$ cat src/rtl/digit_scan_ctrl_if.sv
// digit_scan_ctrl_if: control/display bundle between the scan controller and its user
//   en          scan enable (low = dark and parked)
//   blank_mask  bit i forces digit i dark
//   blink_mask  bit i darkens digit i during blink-off half-period
//   sel         nibble select to the hex display mux
//   an          active-low digit anodes
//   frame_tick  one-cycle pulse on the last cycle of each frame
//   blink_phase 0 = blink-on, 1 = blink-off half-period
interface digit_scan_ctrl_if;
  logic       en;
  logic [3:0] blank_mask;
  logic [3:0] blink_mask;
  logic [1:0] sel;
  logic [3:0] an;
  logic       frame_tick;
  logic       blink_phase;
  modport master (output en, blank_mask, blink_mask, input sel, an, frame_tick, blink_phase);
  modport slave  (input en, blank_mask, blink_mask, output sel, an, frame_tick, blink_phase);
endinterface

$ cat src/rtl/digit_scan_ctrl.sv
// digit_scan_ctrl: four-digit seven-segment scan with dead-time, blanking and frame-synchronous blink
//   clk    system clock
//   rst_n  asynchronous active-low reset
//   bus    digit_scan_ctrl_if.slave (en/masks in; sel/an/frame_tick/blink_phase out, all registered)
module digit_scan_ctrl #(
  parameter int DIV          = 100000,
  parameter int DEAD         = 1000,
  parameter int BLINK_FRAMES = 125
) (
  input  logic             clk,
  input  logic             rst_n,
  digit_scan_ctrl_if.slave bus
);
  localparam int SW = DIV > 2 ? $clog2(DIV) : 1;
  localparam int BW = BLINK_FRAMES > 1 ? $clog2(BLINK_FRAMES) : 1;
  localparam logic [SW-1:0] SLOT_LAST  = SW'(DIV - 1);
  localparam logic [SW-1:0] DEAD_V     = SW'(DEAD);
  localparam logic [BW-1:0] BLINK_LAST = BW'(BLINK_FRAMES - 1);
  localparam logic [0:0] IDLE = 1'b0;
  localparam logic [0:0] RUN  = 1'b1;
  logic [0:0]    state_q, state_d;
  logic [SW-1:0] slot_q, slot_d;
  logic [1:0]    sel_q, sel_d;
  logic [3:0]    an_q, an_d;
  logic          frame_tick_q, frame_tick_d;
  logic [BW-1:0] blink_cnt_q, blink_cnt_d;
  logic          blink_phase_q, blink_phase_d;
  logic          keep_run, slot_wrap, blink_wrap, lit;
  // All outputs are derived from next-state values so sel, an and frame_tick always describe the same slot.
  always_comb begin
    keep_run      = state_q == RUN && bus.en;
    slot_wrap     = slot_q == SLOT_LAST;
    state_d       = bus.en ? RUN : IDLE;
    slot_d        = keep_run ? (slot_wrap ? '0 : slot_q + 1'b1) : '0;
    sel_d         = keep_run ? (slot_wrap ? sel_q + 2'd1 : sel_q) : 2'd0;
    frame_tick_d  = state_d == RUN && sel_d == 2'd3 && slot_d == SLOT_LAST;
    // The tick being counted is the one currently on the output, so an abort on that cycle still counts it.
    blink_wrap    = blink_cnt_q == BLINK_LAST;
    blink_cnt_d   = frame_tick_q ? (blink_wrap ? '0 : blink_cnt_q + 1'b1) : blink_cnt_q;
    blink_phase_d = blink_phase_q ^ (frame_tick_q && blink_wrap);
    lit           = state_d == RUN && slot_d >= DEAD_V && !bus.blank_mask[sel_d] &&
                    !(bus.blink_mask[sel_d] && blink_phase_d);
    an_d          = lit ? ~(4'b0001 << sel_d) : 4'b1111;
  end
  always_ff @(posedge clk or negedge rst_n) begin
    if (!rst_n) begin
      state_q       <= IDLE;
      slot_q        <= '0;
      sel_q         <= 2'd0;
      an_q          <= 4'b1111;
      frame_tick_q  <= 1'b0;
      blink_cnt_q   <= '0;
      blink_phase_q <= 1'b0;
    end else begin
      state_q       <= state_d;
      slot_q        <= slot_d;
      sel_q         <= sel_d;
      an_q          <= an_d;
      frame_tick_q  <= frame_tick_d;
      blink_cnt_q   <= blink_cnt_d;
      blink_phase_q <= blink_phase_d;
    end
  end
  assign bus.sel         = sel_q;
  assign bus.an          = an_q;
  assign bus.frame_tick  = frame_tick_q;
  assign bus.blink_phase = blink_phase_q;
endmodule
$ cat src/flat_wrapper.sv
// flat-port wrapper written by rule: the top's interface ports become plain ports
module digit_scan_ctrl_flat 
#(
  parameter int DIV          = 100000,
  parameter int DEAD         = 1000,
  parameter int BLINK_FRAMES = 125
)
  (clk, rst_n, bus_en, bus_blank_mask, bus_blink_mask, bus_sel, bus_an, bus_frame_tick, bus_blink_phase);
  digit_scan_ctrl_if bus_i ();
  input  logic clk;
  input  logic rst_n;
  input wire logic [$bits(bus_i.en)-1:0] bus_en;
  input wire logic [$bits(bus_i.blank_mask)-1:0] bus_blank_mask;
  input wire logic [$bits(bus_i.blink_mask)-1:0] bus_blink_mask;
  output wire logic [$bits(bus_i.sel)-1:0] bus_sel;
  output wire logic [$bits(bus_i.an)-1:0] bus_an;
  output wire logic [$bits(bus_i.frame_tick)-1:0] bus_frame_tick;
  output wire logic [$bits(bus_i.blink_phase)-1:0] bus_blink_phase;
  assign bus_i.en = bus_en;
  assign bus_i.blank_mask = bus_blank_mask;
  assign bus_i.blink_mask = bus_blink_mask;
  assign bus_sel = bus_i.sel;
  assign bus_an = bus_i.an;
  assign bus_frame_tick = bus_i.frame_tick;
  assign bus_blink_phase = bus_i.blink_phase;
  digit_scan_ctrl #(.DIV(DIV), .DEAD(DEAD), .BLINK_FRAMES(BLINK_FRAMES)) u_core (.clk(clk), .rst_n(rst_n), .bus(bus_i));
endmodule
$ cat config.mk
export PLATFORM = ihp-sg13g2
export DESIGN_NAME = digit_scan_ctrl_flat
export DESIGN_NICKNAME = d
export VERILOG_FILES = /design/src/rtl/digit_scan_ctrl_if.sv /design/src/rtl/digit_scan_ctrl.sv /design/src/flat_wrapper.sv
export SDC_FILE = /design/constraint.sdc
export NUM_CORES = 1
export LEC_CHECK = 0
export BUFFER_PORTS_ARGS = -buffer_cell sg13g2_buf_2
export CAP_MARGIN = 20
export CORE_MARGIN = 20
export CORE_UTILIZATION = 32
export CTS_CLUSTER_SIZE = 7
export DETAILED_ROUTE_END_ITERATION = 7
export PLACE_DENSITY = 0.53
export SLEW_MARGIN = 20
export SYNTH_ARGS = -nofsm -noshare
export SYNTH_HDL_FRONTEND = slang
export SYNTH_SLANG_ARGS = --single-unit
export TNS_END_PERCENT = 100
$ cat constraint.sdc
create_clock -name clk -period 3.63 [get_ports clk]
set_input_delay 0 -clock clk [delete_from_list [all_inputs] [get_ports clk]]
set_output_delay 0 -clock clk [all_outputs]
set_load 0.01 [all_outputs]
Yosys cells after proc, flatten, opt, wreduce, memory -nomap -nowiden:

Cells that the tools add are included.

* bits of input ports: 11
* output and inout port bits: 8
* logic and storage cells: 40
* flip-flop bits (word level): 33

* magnitude comparators: 2
* bitwise operators: 2
* add/sub/neg operators: 3
* muxes and demuxes: 11
* equal/unequal tests: 4
* reductions and logical operators: 10
* shift-type cells: 1

Operators by type and width (count)
* 17-bit == test (second input constant): 2
* 17-bit 2-to-1 mux: 2
* 17-bit by 1-bit adder with 17-bit output (second input constant): 1
* 17-bit by 10-bit >= comparator with 1-bit output (second input constant): 1
* 1-bit logical AND: 8
* 7-bit by 1-bit adder with 7-bit output (second input constant): 1
* 7-bit == test (second input constant): 1
* 7-bit 2-to-1 mux: 1
* 1-bit binary-select mux with 2-bit select: 2
* 2-bit 2-to-1 mux: 2
* 4-bit 2-to-1 mux: 1
* 4-bit NOT: 1
* 1-bit by 2-bit << shifter with 4-bit output (first input constant): 1
* 2-bit by 3-bit less-than comparator with 1-bit output (second input constant): 1
* 1-bit 2-to-1 mux: 3
* 2-bit by 1-bit adder with 2-bit output (second input constant): 1
* 2-bit == test (second input constant): 1
* 1-bit zero test: 2
* 1-bit bitwise XOR: 1

Longest topological paths before layout:

Gate-level depths: netlist of run 1.

* depth in word-level cells: 9
* depth in mapped cells: 7
* mapped depth without buffers: 6

Least setup slack after synthesis of run 1:

No wires, ideal clock.

* kind: register to register
* start: register u_core.frame_tick_q (netlist: u_core.bus.frame_tick)
* end: register u_core.an_q[3] (netlist: u_core.bus.an[3])
* required time: 3500 ps
* clock period less this slack: 1363 ps
* setup time: 130 ps
* stages on the path, launching flop included: 8
* path buffers: 1
* slack: 2267 ps
* data arrival time: 1232 ps
* cell sequence: dfrbpq_1 > nand4_1 > buf_4 > nor4_2 > mux2_2 > a221oi_1 > or4_1 > nor3_1

* word-level cells in the longest chain between the ends: 6

RTL lines
* start, declared: line digit_scan_ctrl.sv:25 `logic frame_tick_q, frame_tick_d;`
* start signal, assigned: line digit_scan_ctrl.sv:59 `frame_tick_q <= frame_tick_d;`
* 1-bit logical AND: line digit_scan_ctrl.sv:40 `blink_phase_d = blink_phase_q ^ (frame_tick_q && blink_wrap);`
* 1-bit bitwise XOR: line digit_scan_ctrl.sv:40
* 1-bit logical AND: line digit_scan_ctrl.sv:42 `!(bus.blink_mask[sel_d] && blink_phase_d);`
* 1-bit zero test: line digit_scan_ctrl.sv:42
* 1-bit logical AND: line digit_scan_ctrl.sv:41 `lit = state_d == RUN && slot_d >= DEAD_V && !bus.blank_mask[sel_d] &&`
* 4-bit 2-to-1 mux: line digit_scan_ctrl.sv:43 `an_d = lit ? ~(4'b0001 << sel_d) : 4'b1111;`
* end signal, assigned: line digit_scan_ctrl.sv:58 `an_q <= an_d;`
* end, declared: line digit_scan_ctrl.sv:24 `logic [3:0] an_q, an_d;`

Every way passes these cells.
A chain may end at the register's enable or synchronous reset.

Worst setup path after layout of run 1:

* start: register u_core.frame_tick_q (netlist: u_core.bus.frame_tick)
* end: register u_core.an_q[2] (netlist: u_core.bus.an[2])

* word-level cells in the longest chain between the ends: 6

RTL lines
* 1-bit logical AND: line digit_scan_ctrl.sv:40
* 1-bit bitwise XOR: line digit_scan_ctrl.sv:40
* net u_core.blink_phase_d: line digit_scan_ctrl.sv:27 `logic blink_phase_q, blink_phase_d;`
* 1-bit logical AND: line digit_scan_ctrl.sv:42
* 1-bit zero test: line digit_scan_ctrl.sv:42
* 1-bit logical AND: line digit_scan_ctrl.sv:41
* 4-bit 2-to-1 mux: line digit_scan_ctrl.sv:43

The timed path passes the listed nets, and every way through them passes these cells.

==> results of run 1 <==
==> final timing paths <==
| check | from | to | slack [ns] |
|---|---|---|---|
| max | u_core.bus.frame_tick$_DFF_PN0_ | u_core.bus.an[2]$_DFF_PN1_ | 1.78 |
| min | bus_blank_mask[0] | u_core.bus.an[1]$_DFF_PN1_ | 0.11 |
| max reg2reg | u_core.bus.frame_tick$_DFF_PN0_ | u_core.bus.an[2]$_DFF_PN1_ | 1.78 |
| min reg2reg | u_core.slot_q[0]$_DFF_PN0_ | u_core.slot_q[0]$_DFF_PN0_ | 0.33 |
| max in group asynchronous | rst_n | u_core.blink_cnt_q[4]$_DFFE_PN0P_ | 2.71 |
| min in group asynchronous | rst_n | u_core.state_q$_DFF_PN0_ | 0.35 |
==> placed cells by master (no fill, tap or decap) <==
cell,n
mux2_1,3
and2_1,6
buf_1,6
or4_1,1
xor2_1,8
a22oi_1,3
buf_2,18
xnor2_1,15
nand3_1,9
a21o_1,2
nor2b_1,2
dfrbpq_1,33
or3_1,1
buf_4,9
nor2_1,27
a221oi_1,2
inv_1,21
nand2_1,21
nor4_1,8
nand2b_1,6
a21oi_1,4
nand4_1,7
nand3b_1,2
nor4_2,3
nor2_2,1
dlygate4sd3_1,4
and3_1,4
nor3_1,9
mux2_2,2
or2_1,3
o21ai_1,11
==> flip-flops by register name, summed over array words and instances (netlist names) <==
register and cells:
u_core.state_q 1, u_core.bus.an 4, u_core.slot_q 17, u_core.blink_cnt_q 7
u_core.bus.blink_phase 1, u_core.bus.sel 2, u_core.bus.frame_tick 1
==> cells by family after synthesis <==
| logic type | Yosys count | share of synthesized area |
|---|---|---|
| AOI/OAI and AO/OA | 22 | 0.0660 |
| buffers and inverters | 17 | 0.0311 |
| muxes | 5 | 0.0279 |
| and+or+nand+nor | 110 | 0.298 |
| xor gates and xnor gates | 23 | 0.0987 |
| DFF | 33 | 0.478 |
==> synth_stat cells <==
| cell | count | area (um^2) |
|---|---|---|
| dfrbpq_1 | 33 | 1620 |
| nor2_1 | 27 | 196 |
| nand2_1 | 21 | 152 |
| xnor2_1 | 15 | 218 |
| inv_1 | 14 | 76.2 |
| o21ai_1 | 11 | 99.8 |
| nand3_1 | 9 | 81.6 |
| nor3_1 | 9 | 81.6 |
| nor4_1 | 8 | 87.1 |
| xor2_1 | 8 | 116 |
| nand4_1 | 7 | 76.2 |
| and2_1 | 6 | 54.4 |
| nand2b_1 | 6 | 54.4 |
| a21oi_1 | 4 | 36.3 |
| and3_1 | 4 | 50.8 |
| a22oi_1 | 3 | 32.5 |
| mux2_1 | 3 | 54.4 |
| nor4_2 | 3 | 65.3 |
| or2_1 | 3 | 27.2 |
| a21o_1 | 2 | 25.4 |
| a221oi_1 | 2 | 29.0 |
| buf_1 | 2 | 14.5 |
| mux2_2 | 2 | 39.9 |
| nand3b_1 | 2 | 25.4 |
| nor2b_1 | 2 | 18.1 |
| buf_4 | 1 | 14.5 |
| nor2_2 | 1 | 10.9 |
| or3_1 | 1 | 12.7 |
| or4_1 | 1 | 14.5 |
==> metrics by stage <==
| stage | power [W] | setup slack (ns) | hold slack [ns] | instances | area (um^2) |
|---|---|---|---|---|---|
| 6_report | 0.000699 | 1.78 | 0.113 | 251 | 3790 |
| 5_1_grt | 0.000722 | 1.63 | 0.116 | 251 | 3790 |
| 4_1_cts | 0.000707 | 1.77 | 0.0958 | 251 | 3790 |
| 3_5_place_dp | 0.000516 | 1.93 | 0.104 | 231 | 3560 |
| 3_3_place_gp | 0.000516 | 2.01 | 0.104 | 231 | 3560 |
| 2_1_floorplan | 0.000505 | 2.27 | 0.0322 | 210 | 3380 |
==> worst max-delay path, delay by kind of cell (launching register included) <==
| family | cells | cell delay, ns |
|---|---|---|
| AND/OR/NAND/NOR | 5 | 0.91 |
| buffers and inverters | 1 | 0.39 |
| flip-flops | 1 | 0.25 |
| XOR/XNOR | 1 | 0.15 |
==> power by group <==
| group | total, W | internal [W] | switching [W] |
|---|---|---|---|
| combinational | 0.0000190 | 0.00000837 | 0.0000106 |
| sequential | 0.000493 | 0.000492 | 0.000000987 |
| clock | 0.000188 | 0.0000964 | 0.0000908 |
==> per-layer routing <==
| layer | share of wire | wire length [um] |
|---|---|---|
| Metal5 | 0 | 0 |
| Metal3 | 0.47 | 2610 |
| Metal4 | 0 | 0 |
| Metal2 | 0.53 | 3000 |
==> area by class of cell <==
type,instances,area (um^2)
fill,648,6250
multi-input combinational,160,1660
sequential,33,1620
timing repair buffer,28,272
clock buffer,9,131
inverter,14,76.2
clock inverter,7,38.1
==> impl_results.md, run 1 <==
* Die ar. at 20,400 um^2
* CTS root buf: buf_4
* Max-slew violations at 0
* DR vias/cell at 6.01
* # DRC at 0
* Tap cells at 0
* FF-to-FF path depth at 7
* Rel. slew slack at 0.852
* Setup violations, final at 0
* Critical Path Max Stage Delay at 0.39 ns
* GR peak layer: Metal2
* Postcts setup bufs at 0
* CP Max Fanout at 7
* First-pass GRT wire length at 9090 um
* Syn Inst Count at 210
* Die height at 143 um
* IO Count at 19
* Seq cells post-synth at 33
* GR Layer Usage Metal4 at 0
* Hold Path Stages at 5
* Crit path cell chain: nand4_1 -> nor4_2 -> xor2_1 -> nand2_1 -> nand3b_1 -> dlygate4sd3_1 -> nor3_1
* GR Util Metal3 at 0.0678
* Clk sinks at 33
* GRT Overall Usage at 0.0405
* ANT cells at 0
* Max clock buf depth at 2
* Final GP Congestion at 0.463
* Mapped Area at 3380 um^2
* Post-route ant nets at 0
* Largest net degree at the start of global routing at 9
* Worst-skew pair later-pin latency at 0.23 ns
* Final core occ at 0.378
* Crit end category: flip-flop
* Final net count at 257
* RSZ-0062 raised after global routing: false
* DRT iter0 DRCs at 76
* Syn Area/Cell at 16.1 um^2
* Netlist cell types at 29
* Drt first pass iters at 4
* PwrDens at 184 nW/um^2
* Total grt overflow at 0
* Worst Setup Start Kind: flip-flop
* Rows at 26
* Fmax achieved at 541 MHz
* Initial antenna violation count at 0
* Peak VDD IR at 1980 uV
* Die Span X at 143 um
* Syn_nets at 221
* WL final at 5610 um
* Tcrit/Tclk final at 0.510
* CTS tree: built
* GRT Metal2 Usage at 0.0973
* Data required time of the critical path at 3.72 ns
* Critical path type: flip-flop to flip-flop
* Seq/Total Area, Yosys at 0.478
* H-tree depth at 3
* Max Cap Violations at 0
* Number of vias in the routed layout at 1,509
* Sum Neg Setup Slack at 0 ns
* Max-fanout violation count at 0
* Post_cts resized at 0
* Fin crit period at 1.85 ns
* Detailed placement HPWL at 4140 um
* Syn. warnings at 1
* Clock buffer count from CTS at 9
* LEAKAGE at 402 nW
* Crit-path slowest cell: dlygate4sd3_1
* Port bufs at 18
* Reg clk slew, reported paths at 0.04 ns
* HP Class: input pin to flip-flop
* Final Hold Fails at 0
* Status: completed
* Core Area at 10,000 um^2
* Per-cell routed wire length at 22.3 um
* Share of post-route cells with drive strength above 1 at 0.131
* Tightest Pin Transition at 0.371 ns
* Vias in the first global route at 1,620
* Worst EP arrival at 1.94 ns
* Final Skew at 0.00386 ns
* Area grow syn2layout at 12.2%
* Initial core utilization at 0.337
* CTS Hold Bufs at 4
Note: power is estimated with default switching activity, not from simulation.
==> run 2: changes to the inputs <==
--- a/config.mk
+++ b/config.mk
@@ -11,7 +11,7 @@
 export CORE_UTILIZATION = 32
 export CTS_CLUSTER_SIZE = 7
 export DETAILED_ROUTE_END_ITERATION = 7
-export PLACE_DENSITY = 0.53
+export PLACE_DENSITY = 0.55
 export SLEW_MARGIN = 20
 export SYNTH_ARGS = -nofsm -noshare
 export SYNTH_HDL_FRONTEND = slang
==> constraint.sdc (replaced) <==
create_clock -name clk -period 1.7 [get_ports clk]
set_input_delay 0 -clock clk [delete_from_list [all_inputs] [get_ports clk]]
set_output_delay 0 -clock clk [all_outputs]
set_load 0.01 [all_outputs]
==> run 2 against run 1 <==
  * Final area increased by 0.33%
  * First-iteration DRC count decreased by 17%
  * Critical endpoint is now u_core.bus.frame_tick$_DFF_PN0_
  * Power increased by 110%
  * Sequential power increased by 110%
==> impl_results.md, run 2 (same netlist as run 1, synthesis figures left out) <==
* H-tree depth at 3
* Die height at 143 um
* Crit end category: flip-flop
* Max clock buf depth at 2
* ANT cells at 0
* Worst EP arrival at 1.59 ns
* Worst R2R End: u_core.bus.frame_tick$_DFF_PN0_
* Worst reg2reg path startpoint: u_core.slot_q[8]$_DFF_PN0_
* Initial core utilization at 0.337
* GRT Overall Usage at 0.0405
* Fin crit period at 1.52 ns
* Total grt overflow at 0
* First-pass GRT wire length at 8880 um
* Post-route ant nets at 0
* Clk sinks at 33
* Number of vias in the routed layout at 1,510
* Metal3 wire length at 2540 um
* Routed length on Metal4 at 73 um
* Tap cells at 0
* Share of post-route cells with drive strength above 1 at 0.130
* Fmax achieved at 658 MHz
* WL final at 5680 um
* Final Hold Fails at 0
* Max Cap Violations at 0
* Largest net degree at the start of global routing at 9
* Max-fanout violation count at 0
* # fillers at 660
* HP Class: input pin to asynchronous set/reset pin
* Vias in the first global route at 1,511
* IO Count at 19
* Final GP Congestion at 0.455
* Clock buffer count from CTS at 9
* Tightest Pin Transition at 0.440 ns
* Final Skew at 0.00288 ns
* Postcts setup bufs at 0
* Commonest non-fill, non-tap cell in the layout: dfrbpq_1
* Rel. slew slack at 0.825
* Drt first pass iters at 5
* Most frequent cells in the layout: 33 x dfrbpq_1, 27 x nor2_1, 21 x inv_1, 21 x nand2_1, 18 x buf_2
* Data required time of the critical path at 1.77 ns
* Cell Area, Placed at 3590 um^2
* Area grow syn2layout at 12.6%
* Initial antenna violation count at 0
* Post-route worst setup slack at 0.180 ns
* Final net count at 260
* Peak VDD IR at 2600 uV
* LEAKAGE at 397 nW
* Worst-skew pair later-pin latency at 0.23 ns
* Crit path cell chain: nand4_1 -> nor4_1 -> and3_1 -> nor3_1 -> nor4_1
* Internal reg-to-reg setup slack at 0.18 ns
* Status: completed
* Rows at 26
* Post_cts resized at 0
* Critical Path Max Stage Delay at 0.44 ns
* Per-cell routed wire length at 22.3 um
* CP Max Fanout at 5
* Crit-path slowest cell: nor4_1
* Tcrit/Tclk final at 0.894
* Max FFs per register at 17
* DRT iter0 DRCs at 63
* Crit-path leading delay family: simple AND/OR/NAND/NOR gates
* Critical path type: flip-flop to flip-flop
* CTS tree: built
* DRT Metal2 WL at 3060 um
* Worst Setup Start Kind: flip-flop
* Largest reg by FF count: u_core.slot_q
* Setup violations, final at 0
* Die Span X at 143 um
* Storage cell area at 1620 um^2
* CTS Hold Bufs at 3
* RSZ-0062 raised after global routing: false
* # DRC at 0
* Footprint of the multi-input gates at 1660 um^2
* Worst Path Buf+Inv at 0
* Die ar. at 20,400 um^2
* Sum Neg Setup Slack at 0 ns
* FF-to-FF path depth at 5
* DR vias/cell at 5.94
* CTS root buf: buf_4
* Port bufs at 18
* Max-slew violations at 0
* Cell area after layout at 3810 um^2
* Crit path top cell by count: nor4_1
* Core Area at 10,000 um^2
* PwrDens at 392 nW/um^2
* Pre-CTS WS at 0.226 ns
* Detailed placement HPWL at 4300 um
* Final core occ at 0.379
* Reg clk slew, reported paths at 0.04 ns
==> run 2: cell types whose count changed in the layout (fill, tap and decap cells not counted), sizes merged <==
cell,change
dlygate4sd3,-1
buf,+4
==> run 2: cell type report <==
cell class	instances	share of cell area
clock inverter	7	0.0100
clock buffer	9	0.0343
multi-input combinational	160	0.436
inverter	14	0.0200
timing repair buffer	31	0.0748
sequential	33	0.425
==> run 2: metal layers <==
| layer | GRT usage | part of all wire | up-vias |
|---|---|---|---|
| Metal1 | - | - | 832 |
| Metal2 | 0.101 | 0.54 | 663 |
| Metal3 | 0.0648 | 0.45 | 15 |
| Metal4 | 0 | 0.013 | 0 |
| Metal5 | 0 | 0 | - |
==> run 2: worst max-delay path by stage <==
stage,start,end,depth (start not counted)
final,u_core.slot_q[8]$_DFF_PN0_,u_core.bus.frame_tick$_DFF_PN0_,5
after global routing,u_core.slot_q[8]$_DFF_PN0_,u_core.bus.frame_tick$_DFF_PN0_,5
after CTS,u_core.slot_q[0]$_DFF_PN0_,u_core.bus.frame_tick$_DFF_PN0_,6
after detailed placement,u_core.slot_q[0]$_DFF_PN0_,u_core.bus.frame_tick$_DFF_PN0_,6
after global placement,u_core.slot_q[0]$_DFF_PN0_,u_core.bus.frame_tick$_DFF_PN0_,6
after floorplan,u_core.bus.frame_tick$_DFF_PN0_,u_core.bus.an[3]$_DFF_PN1_,7
==> run 2: stage by stage <==
| step | std cells | hold slack (ns) | total power, W |
|---|---|---|---|
| finish | 254 | 0.0214 | 0.00149 |
| global route | 254 | 0.0116 | 0.00154 |
| CTS | 254 | 0.0147 | 0.00151 |
| detailed placement | 235 | 0.106 | 0.00110 |
| global placement | 235 | 0.104 | 0.00110 |
| floorplan | 210 | 0.0322 | 0.00108 |
==> run 2: worst register-to-register path, delay by kind of cell (launching register included) <==
family	cells	stage delay, ns
and+or+nand+nor	5	1.12
DFF	1	0.24
==> run 2: where the power goes <==
part	total (W)	internal, W	switching (W)
Clock	0.000401	0.000206	0.000195
Sequential	0.00105	0.00105	0.00000214
Combinational	0.0000397	0.0000170	0.0000227
==> run 3: changes to the inputs <==
--- a/config.mk
+++ b/config.mk
@@ -7,11 +7,13 @@
 export LEC_CHECK = 0
 export BUFFER_PORTS_ARGS = -buffer_cell sg13g2_buf_2
 export CAP_MARGIN = 20
+export CELL_PAD_IN_SITES_DETAIL_PLACEMENT = 1
+export CELL_PAD_IN_SITES_GLOBAL_PLACEMENT = 1
 export CORE_MARGIN = 20
 export CORE_UTILIZATION = 32
 export CTS_CLUSTER_SIZE = 7
 export DETAILED_ROUTE_END_ITERATION = 7
-export PLACE_DENSITY = 0.55
+export PLACE_DENSITY = 0.65
 export SLEW_MARGIN = 20
 export SYNTH_ARGS = -nofsm -noshare
 export SYNTH_HDL_FRONTEND = slang
==> run 3 against run 2 <==
  * Die area is the same
  * Sequential share of layout area fell by 0.32 points
  * Setup slack gained 0.061 ns
  * First-iteration DRC count increased by 43%
  * Largest cell class unchanged
  * Routed wire length rose by 12%
  * Critical path depth is 1 higher
  * Combinational power rose by 5.8%
  * Final area is 0.76% higher
  * Hold slack worse by 0.0041 ns
  * Highest routed layer unchanged
==> impl_results.md, run 3 (same netlist as run 1, synthesis figures left out) <==
* Status: completed
* Max FFs per register at 17
* RSZ-0062 raised after global routing: false
* Area grow syn2layout at 13.4%
* Share of post-route cells with drive strength above 1 at 0.128
* DR top layer: Metal4
* Per-cell routed wire length at 24.7 um
* Crit-path slowest cell: dfrbpq_1
* Initial antenna violation count at 0
* CTS Hold Bufs at 3
* CTS tree: built
* Max-fanout violation count at 0
* H-tree depth at 3
* HP Class: input pin to asynchronous set/reset pin
* Critical path type: flip-flop to flip-flop
* Worst-skew pair later-pin latency at 0.23 ns
* Max clock buf depth at 2
* Drt first pass iters at 4
* Worst reg2reg path startpoint: u_core.slot_q[0]$_DFF_PN0_
* Post_cts resized at 0
* Storage cell area at 1620 um^2
* Reg clk slew, reported paths at 0.04 ns
* Vias in the first global route at 1,560
* Routed length on Metal4 at 34 um
* Sum Neg Setup Slack at 0 ns
* Power Total at 0.00150 W
* Core Area at 10,000 um^2
* Port bufs at 18
* DRT iter0 DRCs at 90
* Largest net degree at the start of global routing at 9
* Rows at 26
* Internal reg-to-reg setup slack at 0.24 ns
* Non-filler cells, final at 258
* Tightest Pin Transition at 0.348 ns
* Crit path top cell by count: nand3_1
* Footprint of the multi-input gates at 1660 um^2
* Final net count at 264
* CTS root buf: buf_4
* Metal3 wire length at 2770 um
* Tap cells at 0
* Worst R2R End: u_core.bus.frame_tick$_DFF_PN0_
* Initial core utilization at 0.337
* Commonest non-fill, non-tap cell in the layout: dfrbpq_1
* Largest reg by FF count: u_core.slot_q
* ANT cells at 0
* Peak VDD IR at 3650 uV
* Clock buffer count from CTS at 9
* GRT Overall Usage at 0.0445
* Worst Setup Start Kind: flip-flop
* CP Max Fanout at 6
* Total grt overflow at 0
* Data required time of the critical path at 1.78 ns
* PwrDens at 391 nW/um^2
* DRT Metal2 WL at 3560 um
* Crit end category: flip-flop
* Tcrit/Tclk final at 0.858
* Rel. slew slack at 0.861
* WL final at 6370 um
* Max Cap Violations at 0
* Post-route ant nets at 0
* Crit path cell chain: nand3_1 -> nor2_2 -> and3_1 -> xnor2_1 -> nand3_1 -> nor4_1
* Worst EP arrival at 1.54 ns
* First-pass GRT wire length at 9730 um
* Worst Path Buf+Inv at 0
* Final Skew at 0.00318 ns
* Postcts setup bufs at 0
* Detailed placement HPWL at 4800 um
* Crit-path leading delay family: simple AND/OR/NAND/NOR gates
* LEAKAGE at 380 nW
* # fillers at 718
* Final GP Congestion at 0.458
* Die height at 143 um
* Number of vias in the routed layout at 1,526
* Die Span X at 143 um
* Clk sinks at 33
* # DRC at 0
* Final Hold Fails at 0
* Fmax achieved at 686 MHz
* Most frequent cells in the layout: 33 x dfrbpq_1, 27 x nor2_1, 21 x inv_1, 21 x nand2_1, 18 x buf_2
* Die ar. at 20,400 um^2
* Placed Instances at 239
* Setup violations, final at 0
* FF-to-FF path depth at 6
* Fin crit period at 1.46 ns
* IO Count at 19
* Critical Path Max Stage Delay at 0.24 ns
* Max-slew violations at 0
* DR vias/cell at 5.91
-- run 3: report_power, final --
| group | switching, W | total (W) | internal [W] |
|---|---|---|---|
| clock | 0.000198 | 0.000404 | 0.000206 |
| combinational | 0.0000246 | 0.0000420 | 0.0000173 |
| sequential | 0.00000209 | 0.00105 | 0.00105 |
| total | 0.000225 | 0.00150 | 0.00127 |
-- run 3: per-layer routing --
layer | vias to the layer above | GRT usage
Metal1 | 836 | -
Metal2 | 688 | 0.106
Metal3 | 2 | 0.0753
Metal4 | 0 | 0
Metal5 | - | 0
-- run 3: how the worst max path moves through the flow --
| stage | cells past startpoint | end | start |
|---|---|---|---|
| after floorplan | 7 | u_core.bus.an[3]$_DFF_PN1_ | u_core.bus.frame_tick$_DFF_PN0_ |
| after global placement | 6 | u_core.bus.an[3]$_DFF_PN1_ | u_core.bus.frame_tick$_DFF_PN0_ |
| after detailed placement | 6 | u_core.bus.frame_tick$_DFF_PN0_ | u_core.slot_q[0]$_DFF_PN0_ |
| after CTS | 6 | u_core.bus.frame_tick$_DFF_PN0_ | u_core.slot_q[0]$_DFF_PN0_ |
| after global routing | 6 | u_core.bus.an[3]$_DFF_PN1_ | u_core.slot_q[15]$_DFF_PN0_ |
| final | 6 | u_core.bus.frame_tick$_DFF_PN0_ | u_core.slot_q[0]$_DFF_PN0_ |
-- run 3: cell type report --
| cell class | count | area share |
|---|---|---|
| Clock buffer | 9 | 0.0341 |
| Clock inverter | 7 | 0.00993 |
| Inverter | 14 | 0.0199 |
| Multi-Input combinational cell | 160 | 0.433 |
| Sequential cell | 33 | 0.421 |
| Timing Repair Buffer | 35 | 0.0818 |
-- run 3: per-stage QoR --
stage | util | instance area [um^2] | setup WS (ns) | hold WS [ns]
after global placement | 0.360 | 3620 | 0.277 | 0.105
final | 0.382 | 3840 | 0.242 | 0.0173
after CTS | 0.382 | 3840 | 0.263 | 0.0137
after floorplan | - | 3380 | 0.337 | 0.0322
after detailed placement | 0.360 | 3620 | 0.275 | 0.106
after global routing | 0.382 | 3840 | 0.150 | 0.00211
